`src/rtl/z16_pkg.sv`:
```
// rtl/z16_pkg.sv - Z16 core shared widths and types (decoder, ALU, register file)
package z16_pkg;

  localparam int Z16_DATA_W     = 16;
  localparam int Z16_REG_ADDR_W = 4;
  localparam int Z16_NUM_REGS   = 1 << Z16_REG_ADDR_W;

  typedef logic [Z16_DATA_W-1:0]     z16_word_t;
  typedef logic [Z16_REG_ADDR_W-1:0] z16_reg_addr_t;

endpackage : z16_pkg

```
`src/rtl/z16_rf_read_port.sv`:
```
// rtl/z16_rf_read_port.sv - 16:1 register read mux with optional write forwarding (Z16_RF_BYPASS_EN)
module z16_rf_read_port
  import z16_pkg::*;
#(
  parameter int DATA_W = Z16_DATA_W,
  parameter int ADDR_W = Z16_REG_ADDR_W
) (
  input  logic                              i_rst_n,
  input  logic [(1<<ADDR_W)-1:0][DATA_W-1:0] i_regs,
  input  logic [ADDR_W-1:0]                 i_addr,
  input  logic                              i_rd_wen,
  input  logic [ADDR_W-1:0]                 i_rd_addr,
  input  logic [DATA_W-1:0]                 i_rd_data,
  output logic [DATA_W-1:0]                 o_data
);

  logic [DATA_W-1:0] w_data;

`ifdef Z16_RF_BYPASS_EN
  // Select the stored word, overridden by the in-flight write when it targets the same register
  always_comb begin
    w_data = i_regs[i_addr];
    // Gated by reset so the port keeps reading zero while the array is held clear
    if (i_rst_n && i_rd_wen && (i_rd_addr == i_addr)) begin
      w_data = i_rd_data;
    end
  end
`else
  // Write-port signals are only consumed by the forwarding path
  logic w_unused_bypass;
  assign w_unused_bypass = ^{i_rst_n, i_rd_wen, i_rd_addr, i_rd_data};

  // Select the stored word; a same-cycle write is seen only after the clock edge
  always_comb begin
    w_data = i_regs[i_addr];
  end
`endif

  assign o_data = w_data;

endmodule : z16_rf_read_port

```
`src/rtl/z16_register_file.sv`:
```
// rtl/z16_register_file.sv - Z16 16x16 register file, 2 async read ports, 1 sync write port (Z16_RF_BYPASS_EN)
module z16_register_file
  import z16_pkg::*;
#(
  parameter int DATA_W = Z16_DATA_W,
  parameter int ADDR_W = Z16_REG_ADDR_W
) (
  input  logic              i_clk,
  input  logic              i_rst_n,
  input  logic [ADDR_W-1:0] i_rs1_addr,
  input  logic [ADDR_W-1:0] i_rs2_addr,
  input  logic [ADDR_W-1:0] i_rd_addr,
  input  logic              i_rd_wen,
  input  logic [DATA_W-1:0] i_rd_data,
  output logic [DATA_W-1:0] o_rs1_data,
  output logic [DATA_W-1:0] o_rs2_data
);

  localparam int NUM_REGS = 1 << ADDR_W;

  logic [NUM_REGS-1:0][DATA_W-1:0] r_regs;

  // Storage array: cleared immediately by reset, otherwise one decoded write per clock
  always_ff @(posedge i_clk or negedge i_rst_n) begin
    if (!i_rst_n) begin
      r_regs <= '0;
    end else if (i_rd_wen) begin
      r_regs[i_rd_addr] <= i_rd_data;
    end
  end

  z16_rf_read_port #(
    .DATA_W (DATA_W),
    .ADDR_W (ADDR_W)
  ) u_rs1_port (
    .i_rst_n   (i_rst_n),
    .i_regs    (r_regs),
    .i_addr    (i_rs1_addr),
    .i_rd_wen  (i_rd_wen),
    .i_rd_addr (i_rd_addr),
    .i_rd_data (i_rd_data),
    .o_data    (o_rs1_data)
  );

  z16_rf_read_port #(
    .DATA_W (DATA_W),
    .ADDR_W (ADDR_W)
  ) u_rs2_port (
    .i_rst_n   (i_rst_n),
    .i_regs    (r_regs),
    .i_addr    (i_rs2_addr),
    .i_rd_wen  (i_rd_wen),
    .i_rd_addr (i_rd_addr),
    .i_rd_data (i_rd_data),
    .o_data    (o_rs2_data)
  );

endmodule : z16_register_file

```
`config.mk`:
```
export PLATFORM = ihp-sg13g2
export DESIGN_NAME = z16_register_file
export DESIGN_NICKNAME = d
export VERILOG_FILES = /design/src/rtl/z16_pkg.sv /design/src/rtl/z16_rf_read_port.sv /design/src/rtl/z16_register_file.sv
export SDC_FILE = /design/constraint.sdc
export NUM_CORES = 1
export LEC_CHECK = 0
export BUFFER_PORTS_ARGS = -buffer_cell sg13g2_buf_2
export CAP_MARGIN = 20
export CORE_ASPECT_RATIO = 0.5
export CORE_MARGIN = 22
export CORE_UTILIZATION = 40
export CTS_CLUSTER_DIAMETER = 30
export DETAILED_ROUTE_END_ITERATION = 6
export SLEW_MARGIN = 0
export SYNTH_ARGS = -nofsm -noshare
export SYNTH_HDL_FRONTEND = slang
export SYNTH_HIERARCHICAL = 1
export SYNTH_SLANG_ARGS = --single-unit
```
`constraint.sdc`:
```
create_clock -name i_clk -period 2.6 [get_ports i_clk]
set_clock_uncertainty 0.15 [all_clocks]
set_input_delay 0.39 -clock i_clk [delete_from_list [all_inputs] [get_ports i_clk]]
set_output_delay 0.39 -clock i_clk [all_outputs]
set_load 0.005 [all_outputs]
```
==> results of run 1 <==
==> power by group through the flow <==
stage / sequential, W / combinational (W) / clock [W]
after floorplan: 0.00680 / 0.00128 / 0
after global placement: 0.00694 / 0.00160 / 0
after detailed placement: 0.00698 / 0.00162 / 0
after CTS: 0.00695 / 0.00164 / 0.00659
after global routing: 0.00703 / 0.00175 / 0.00678
final: 0.00696 / 0.00164 / 0.00658
==> through the flow <==
stage / worst slack (ps) / instances / cell area [sq um] / total power, W / hold WS [ps]
2_1_floorplan: 1140 / 872 / 25200 / 0.00809 / 158
4_1_cts: 509 / 1116 / 29400 / 0.0152 / 93.1
3_3_place_gp: 533 / 1000 / 25300 / 0.00854 / 168
3_5_place_dp: 513 / 1000 / 25300 / 0.00860 / 171
5_1_grt: 437 / 1116 / 29400 / 0.0156 / 94.3
6_report: 503 / 1116 / 29400 / 0.0152 / 139
==> cells by family (layout without fill, tap and decap cells) <==
logic type / Yosys count / count (layout) / synth area share
muxes: 384 / 384 / 0.381
AOI/OAI and AO/OA: 64 / 64 / 0.0275
and+or+nand+nor: 63 / 63 / 0.0216
DFF: 256 / 256 / 0.497
buffers and inverters: 105 / 349 / 0.0726
==> area by class of cell <==
class	instances	share of cell area
clock inverters	27	0.00703
flip-flops and latches	256	0.426
multi-input cells	511	0.369
clock buffers	89	0.132
repair buffers	233	0.0660
==> synth_stat cells <==
cell type  number  area (sq um)
nor3_1          3          27.2
mux2_2         48           958
and2_1          2          18.1
nand3_1         1          9.07
nor3_2          3          49.0
nand2b_1        3          27.2
nor4_1          1          10.9
buf_8          27           637
nor2_2          2          21.8
mux4_1        128          4880
nor2_1          9          65.3
buf_1          36           261
a22oi_1        64           694
buf_4           8           116
buf_16         14           635
dfrbpq_1      256         12500
nand3b_1        2          25.4
mux2_1        208          3770
nand2_1        33           240
nor2b_2         4          50.8
buf_2          20           181
==> metal layers <==
| layer | wire length (um) | global-route usage | share of wire | vias to the layer above |
|---|---|---|---|---|
| Metal1 | - | - | - | 4166 |
| Metal2 | 27000 | 0.184 | 0.52 | 4145 |
| Metal3 | 24000 | 0.128 | 0.46 | 134 |
| Metal4 | 764 | 0 | 0.015 | 5 |
| Metal5 | 27 | 0 | 0.00052 | - |
==> worst max-delay path by stage <==
stage	to	slack, ps
2_1_floorplan	o_rs1_data[10]	1140
3_3_place_gp	o_rs2_data[4]	530
6_report	o_rs2_data[8]	500
5_1_grt	o_rs2_data[8]	440
4_1_cts	o_rs2_data[8]	510
3_5_place_dp	o_rs2_data[8]	510
==> impl_metrics.toml, run 1 <==
[flow_run]
drv_cap = 0

[grt]
grt_remaining_overflow = 0
antenna_found_initial = 0
grt_use_total = 0.0763
grt_pass1_wl_um = 76400
grt_max_degree = 17
grt_pass1_vias = 9230

[placement]
gp_congestion = 0.479
dp.final_hpwl_um = 38000
port_buffers = 62

[sta]
fmax_mhz = 477
rsz0062_at_grt = "false"
finalSetupTns_ps = 0
finalSetupViolations = 0
drv_fanout = 1
hold_viol = 0
tightest_slew_ps = 647
drv_slew = 0
finalCritPeriodShare = 0.807
maxSlewHeadroom = 0.742
min_period_ps = 2100

[layout]
top_register = "r_regs"
mostFrequentLayoutCell = "dfrbpq_1"
largest_reg_flops = 256
fin_util = 0.477
drive_above_1_share = 0.227
area_growth_pct = 16.7
fin_nets = 1111
reg_top3 = "r_regs: 256 flops"
layout.area.seq_sq_um = 12500
multiInputGateArea_sq_um = 10900
final_cell_mix = "dfrbpq_1, mux2_1, buf_1"
diodes = 0
nFillCells = 3192

[setup_path]
crit_chain = "buf_2, buf_4, buf_1, mux4_1, a22oi_1, nand2_1, buf_2"
path_class = "in2out"
arrival_ps = 1560
worstReg2RegStart = "r_regs[180]"
cp_data_required_time_ps = 2060
crit_slowest_cell = "mux4_1"
rr_worst_depth = 1
end_kind = "output port"
start_kind = "primary input"
timing.rr.end = "r_regs[180]"
crit_fanout = 8
cp_common_cell = "buf_2"
crit_family = "buffers and inverters"
path_depth = 7
max_stage_delay_ps = 300
r2r_slack_ps = 1990
startpoint = "i_rs2_addr[2]"
critPathBufInv = 4

[routing]
vias_per_cell = 7.57
wl_um = 51800
drc_errors = 0
via_count = 8450
drt_first_pass_iters = 5
antenna_left = 0
wl_per_cell_um = 46.4
dr.first_iter.drc_count = 490

[floorplan]
die_width_um = 399
tap_cells = 0
start_util = 0.409
coreArea_sq_um = 61700
dieHeight_um = 222
dieArea_sq_um = 88400
rows = 46
ios = 63

[clock_network]
cts_root_buffer = "buf_16"
clkSlewWorstSetupHoldPaths_ps = 20
worstSkewPairLatency_ps = 310
clockBufferDepth = 3
cts_buffers = 78
cts_max_level = 4
post-cts-setup-buffers = 0
holdBufCountCts = 0
cts_resized = 0
cts_sinks = 256
cts_tree = "done"

[pwr]
leakage_nw = 2300
power.switching_w = 0.00279
pwr_density_cell_nw_per_um2 = 516
irDropWorstVdd_mv = 8.73
p_int_w = 0.0124
p_seq_frac = 0.458
switching_share = 0.184
combPwrFrac = 0.108
clkPwrFrac = 0.434

[synthesis]
yosysSeqAreaShare = 0.497
ys_warn_count = 5
syn_inst = 872
ys_types = 21
syn-num-nets = 903
ys_seq_elements = 256
syn-cell-area_sq_um = 25200
synth.avg_cell_area_sq_um = 28.9

[status]
status = "complete, but fails checks"
violations = "fanout limit"

[hold_path]
hold_class = "in2reg"
min_to = "r_regs[129]"
worstHoldStart = "i_rd_data[1]"
worstHoldPathCells = 2
(Power assumes the default switching activity.)
==> inputs of run 2 (changes only) <==
- clock period: 2.6 -> 1.9 ns (I/O delays scaled with it)
==> impl_metrics.toml, run 2 (same netlist as run 1, synthesis figures left out) <==
[layout]
nFillCells = 3152
area_growth_pct = 19.3
fin_nets = 1128
drive_above_1_share = 0.273
largest_reg_flops = 256
top_register = "r_regs"
diodes = 0
final_cell_mix = "dfrbpq_1, mux2_1, mux4_1"
mostFrequentLayoutCell = "dfrbpq_1"
reg_top3 = "r_regs: 256 flops"

[clock_network]
post-cts-setup-buffers = 0
cts_max_level = 4
cts_buffers = 77
cts_root_buffer = "buf_16"
clockBufferDepth = 3
worstSkewPairLatency_ps = 310
clkSlewWorstSetupHoldPaths_ps = 20
cts_sinks = 256
cts_tree = "done"

[grt]
antenna_found_initial = 0
grt_pass1_wl_um = 80300
grt_pass1_vias = 9582
grt_use_total = 0.0810
grt_max_degree = 17
grt_remaining_overflow = 0

[pwr]
leakage_nw = 2280
irDropWorstVdd_mv = 7.12
pwr_density_cell_nw_per_um2 = 697

[sta]
hold_viol = 0
tightest_slew_ps = 499
min_period_ps = 1710
finalSetupTns_ps = 0
finalSetupViolations = 0
maxSlewHeadroom = 0.801
drv_fanout = 1
rsz0062_at_grt = "false"
drv_slew = 0
finalCritPeriodShare = 0.902
fmax_mhz = 584
whs_ps = 48.3

[routing]
vias_per_cell = 7.65
drt_first_pass_iters = 5
wl_um = 54900
wl_metal4_um = 1360
via_count = 8701
top_layer_used = "Metal5"
metal3_length_um = 25600
wl_metal2_um = 28000
antenna_left = 0
dr.first_iter.drc_count = 396
drc_errors = 0
wl_per_cell_um = 48.3

[setup_path]
worstReg2RegStart = "r_regs[94]"
rr_worst_depth = 1
cp_data_required_time_ps = 1460
start_kind = "primary input"
crit_chain = "buf_2, buf_8, buf_2, mux4_1, a22oi_1, nand2_1, buf_2"
crit_slowest_cell = "mux4_1"
path_class = "in2out"
arrival_ps = 1280
end_kind = "output port"
crit_fanout = 7
max_stage_delay_ps = 270
timing.rr.end = "r_regs[94]"
r2r_slack_ps = 1270
cp_common_cell = "buf_2"

[placement]
gp_congestion = 0.478
dp.final_hpwl_um = 39900
port_buffers = 62

[floorplan]
start_util = 0.409
tap_cells = 0
coreArea_sq_um = 61700
dieHeight_um = 222
die_width_um = 399
ios = 63
rows = 46
dieArea_sq_um = 88400

[hold_path]
worstHoldStart = "i_rd_data[14]"
worstHoldPathCells = 2
min_to = "r_regs[254]"
hold_class = "in2reg"

[status]
status = "complete, but fails checks"
violations = "fanout limit"

[flow_run]
drv_cap = 0
-- run 2: report_power, final --
group	internal, W	switching (W)	total [W]
Clock	0.00670	0.00242	0.00912
Combinational	0.00150	0.000799	0.00230
Sequential	0.00889	0.000646	0.00953
Total	0.0171	0.00386	0.0210
-- run 2: metrics by stage --
stage	utilization	setup WS (ps)	instances	cell area (sq um)	power, W
floorplan	-	631	872	25200	0.0111
global placement	0.420	149	1017	25900	0.0118
detailed placement	0.420	132	1017	25900	0.0118
CTS	0.488	175	1137	30100	0.0210
global route	0.488	104	1137	30100	0.0215
finish	0.488	187	1137	30100	0.0210
-- run 2: layer usage --
metal | up-vias | GRT usage
Metal5 | - | 0
Metal4 | 4 | 0.00215
Metal3 | 144 | 0.136
Metal2 | 4321 | 0.192
Metal1 | 4232 | -
-- run 2: cell type report --
class,instances,area [sq um],area share
Timing Repair Buffer,251,2540,0.0846
Sequential cell,256,12500,0.417
Clock inverter,27,192,0.00639
Clock buffer,92,3960,0.131
Multi-Input combinational cell,511,10900,0.361
-- run 2: critical path: cells and delay by family --
kind                   cells  cell delay [ps]
multiplexers               1              270
buffers and inverters      4              500
AND/OR/NAND/NOR            1              120
AO/OA/AOI/OAI              1               90
-- run 2: worst max-delay path by stage --
stage,cells past startpoint,start,slack (ps),end
3_3_place_gp,5,i_rd_addr[3],150,r_regs[74]
2_1_floorplan,6,i_rd_addr[1],630,r_regs[149]
4_1_cts,7,i_rs1_addr[2],180,o_rs1_data[13]
6_report,7,i_rs1_addr[2],190,o_rs1_data[13]
3_5_place_dp,5,i_rd_addr[3],130,r_regs[74]
5_1_grt,7,i_rs1_addr[2],100,o_rs1_data[11]
-- run 2: timing repair --
action / in CTS / in global routing
hold buffers: 1 / 0
endpoints found under the hold margin: 1 / 0
gates resized for setup: 0 / 0
==> inputs of run 3 (changes only) <==
- CAP_MARGIN: 20 -> 10
- SYNTH_HIERARCHICAL: 1 -> default
==> impl_metrics.toml, run 3 <==
[status]
status = "complete, but fails checks"
violations = "fanout limit"

[clock_network]
cts_resized = 0
cts_sinks = 256
cts_max_level = 4
clockBufferDepth = 3
cts_root_buffer = "buf_16"
cts_buffers = 84
clkSlewWorstSetupHoldPaths_ps = 20
holdBufCountCts = 0
cts_tree = "done"
worstSkewPairLatency_ps = 310
post-cts-setup-buffers = 0

[sta]
maxSlewHeadroom = 0.780
drv_slew = 0
tightest_slew_ps = 551
finalSetupViolations = 0
min_period_ps = 1810
fmax_mhz = 553
rsz0062_at_grt = "false"
drv_fanout = 1
finalSetupTns_ps = 0
hold_viol = 0
finalCritPeriodShare = 0.952
setup_ws_ps = 90.8

[routing]
wl_per_cell_um = 46.9
antenna_left = 0
drt_first_pass_iters = 5
dr.first_iter.drc_count = 465
wl_um = 55300
metal3_length_um = 24400
via_count = 8900
drc_errors = 0
wl_metal4_um = 1580
wl_metal2_um = 29300
vias_per_cell = 7.56

[synthesis]
yosysSeqAreaShare = 0.504
syn_inst = 876
ys_warn_count = 1
ys.flop_type = "dfrbpq_1"
synth_commonest_cells = "dfrbpq_1, mux2_1, mux4_1"
ys_types = 20
ys_top_cells_by_area = "dfrbpq_1, mux4_1, mux2_1, mux2_2, a22oi_1"
syn-num-nets = 907
yosys.area.top_type = "dfrbpq_1"
ys_seq_elements = 256
synth.avg_cell_area_sq_um = 28.4
post-synth-top-count-cell = "dfrbpq_1"
syn-cell-area_sq_um = 24900
synth_top_cell_area_share = 0.504

[flow_run]
drv_cap = 0

[floorplan]
die_width_um = 397
dieHeight_um = 220
dieArea_sq_um = 87400
coreArea_sq_um = 61300
tap_cells = 0
start_util = 0.406
ios = 63
rows = 46

[setup_path]
path_class = "in2out"
crit_fanout = 8
end_kind = "output port"
cp_data_required_time_ps = 1460
arrival_ps = 1370
start_kind = "primary input"

[layout]
final_cells = 1177
multiInputGateArea_sq_um = 10800
area_growth_pct = 24.8
reg_top3 = "r_regs: 256 flops"
fin_nets = 1152
mostFrequentLayoutCell = "dfrbpq_1"
diodes = 0
largest_reg_flops = 256
layout.area.seq_sq_um = 12500
top_register = "r_regs"
nFillCells = 3087
final_cell_mix = "dfrbpq_1, mux2_1, mux4_1"
drive_above_1_share = 0.276

[grt]
grt_use_total = 0.0818
grt_pass1_vias = 9752
grt_max_degree = 17
grt_pass1_wl_um = 81100
antenna_found_initial = 0
grt_remaining_overflow = 0

[placement]
dp_slack_ps = 118
dp.final_hpwl_um = 39600
gp_congestion = 0.464
port_buffers = 62
dp.cells = 1035

[pwr]
pwr_density_cell_nw_per_um2 = 728
leakage_nw = 2210
irDropWorstVdd_mv = 10.8

[hold_path]
hold_class = "in2reg"
run 3: worst max-delay path, cell delays in order:
cell,delay (ps)
buf_2,200
buf_2,270
mux4_1,280
a22oi_1,110
nand2_1,110
buf_2,110
run 3: cell type report:
class / instances / share of cell area
multi-input cells: 511 / 0.348
flip-flops and latches: 256 / 0.404
repair buffers: 268 / 0.0867
clock buffers: 111 / 0.154
clock inverters: 31 / 0.00748
run 3: layer usage:
layer,GRT usage,vias to the layer above,part of all wire
Metal4,0.00279,2,0.029
Metal1,-,4282,-
Metal5,0,-,0.00042
Metal3,0.130,220,0.44
Metal2,0.203,4396,0.53
run 3: cells by family (layout without fill, tap and decap cells):
logic type             after synthesis  count (layout)  synth area share
AND/OR/NAND/NOR                     63              63            0.0210
flip-flops                         256             256             0.504
AO/OA/AOI/OAI                       64              64            0.0279
multiplexers                       384             384             0.386
buffers and inverters              109             410            0.0612
run 3: final timing paths:
path / start / endpoint / slack, ps / cells after the start
hold / removal: i_rd_data[7] / r_regs[231] / 40 / 2
hold reg to reg: r_regs[34] / r_regs[34] / 170 / 1
max in group asynchronous: i_rst_n / r_regs[230] / 860 / 4
min in group asynchronous: i_rst_n / r_regs[186] / 130 / 1
setup / recovery: i_rs1_addr[2] / o_rs1_data[15] / 90 / 6
setup reg to reg: r_regs[143] / r_regs[143] / 1290 / 1
run 3: stage by stage:
step                total power, W   util  area [sq um]  hold slack [ps]
finish                      0.0226  0.507         31100             40.4
floorplan                   0.0110      -         24900              158
global route                0.0232  0.507         31100             15.8
detailed placement          0.0118  0.425         26100              172
CTS                         0.0226  0.507         31100             2.16
global placement            0.0117  0.425         26100              168
run 3: power by group:
part | switching [W] | internal (W)
Clock | 0.00271 | 0.00808
Combinational | 0.000805 | 0.00150
Sequential | 0.000642 | 0.00889
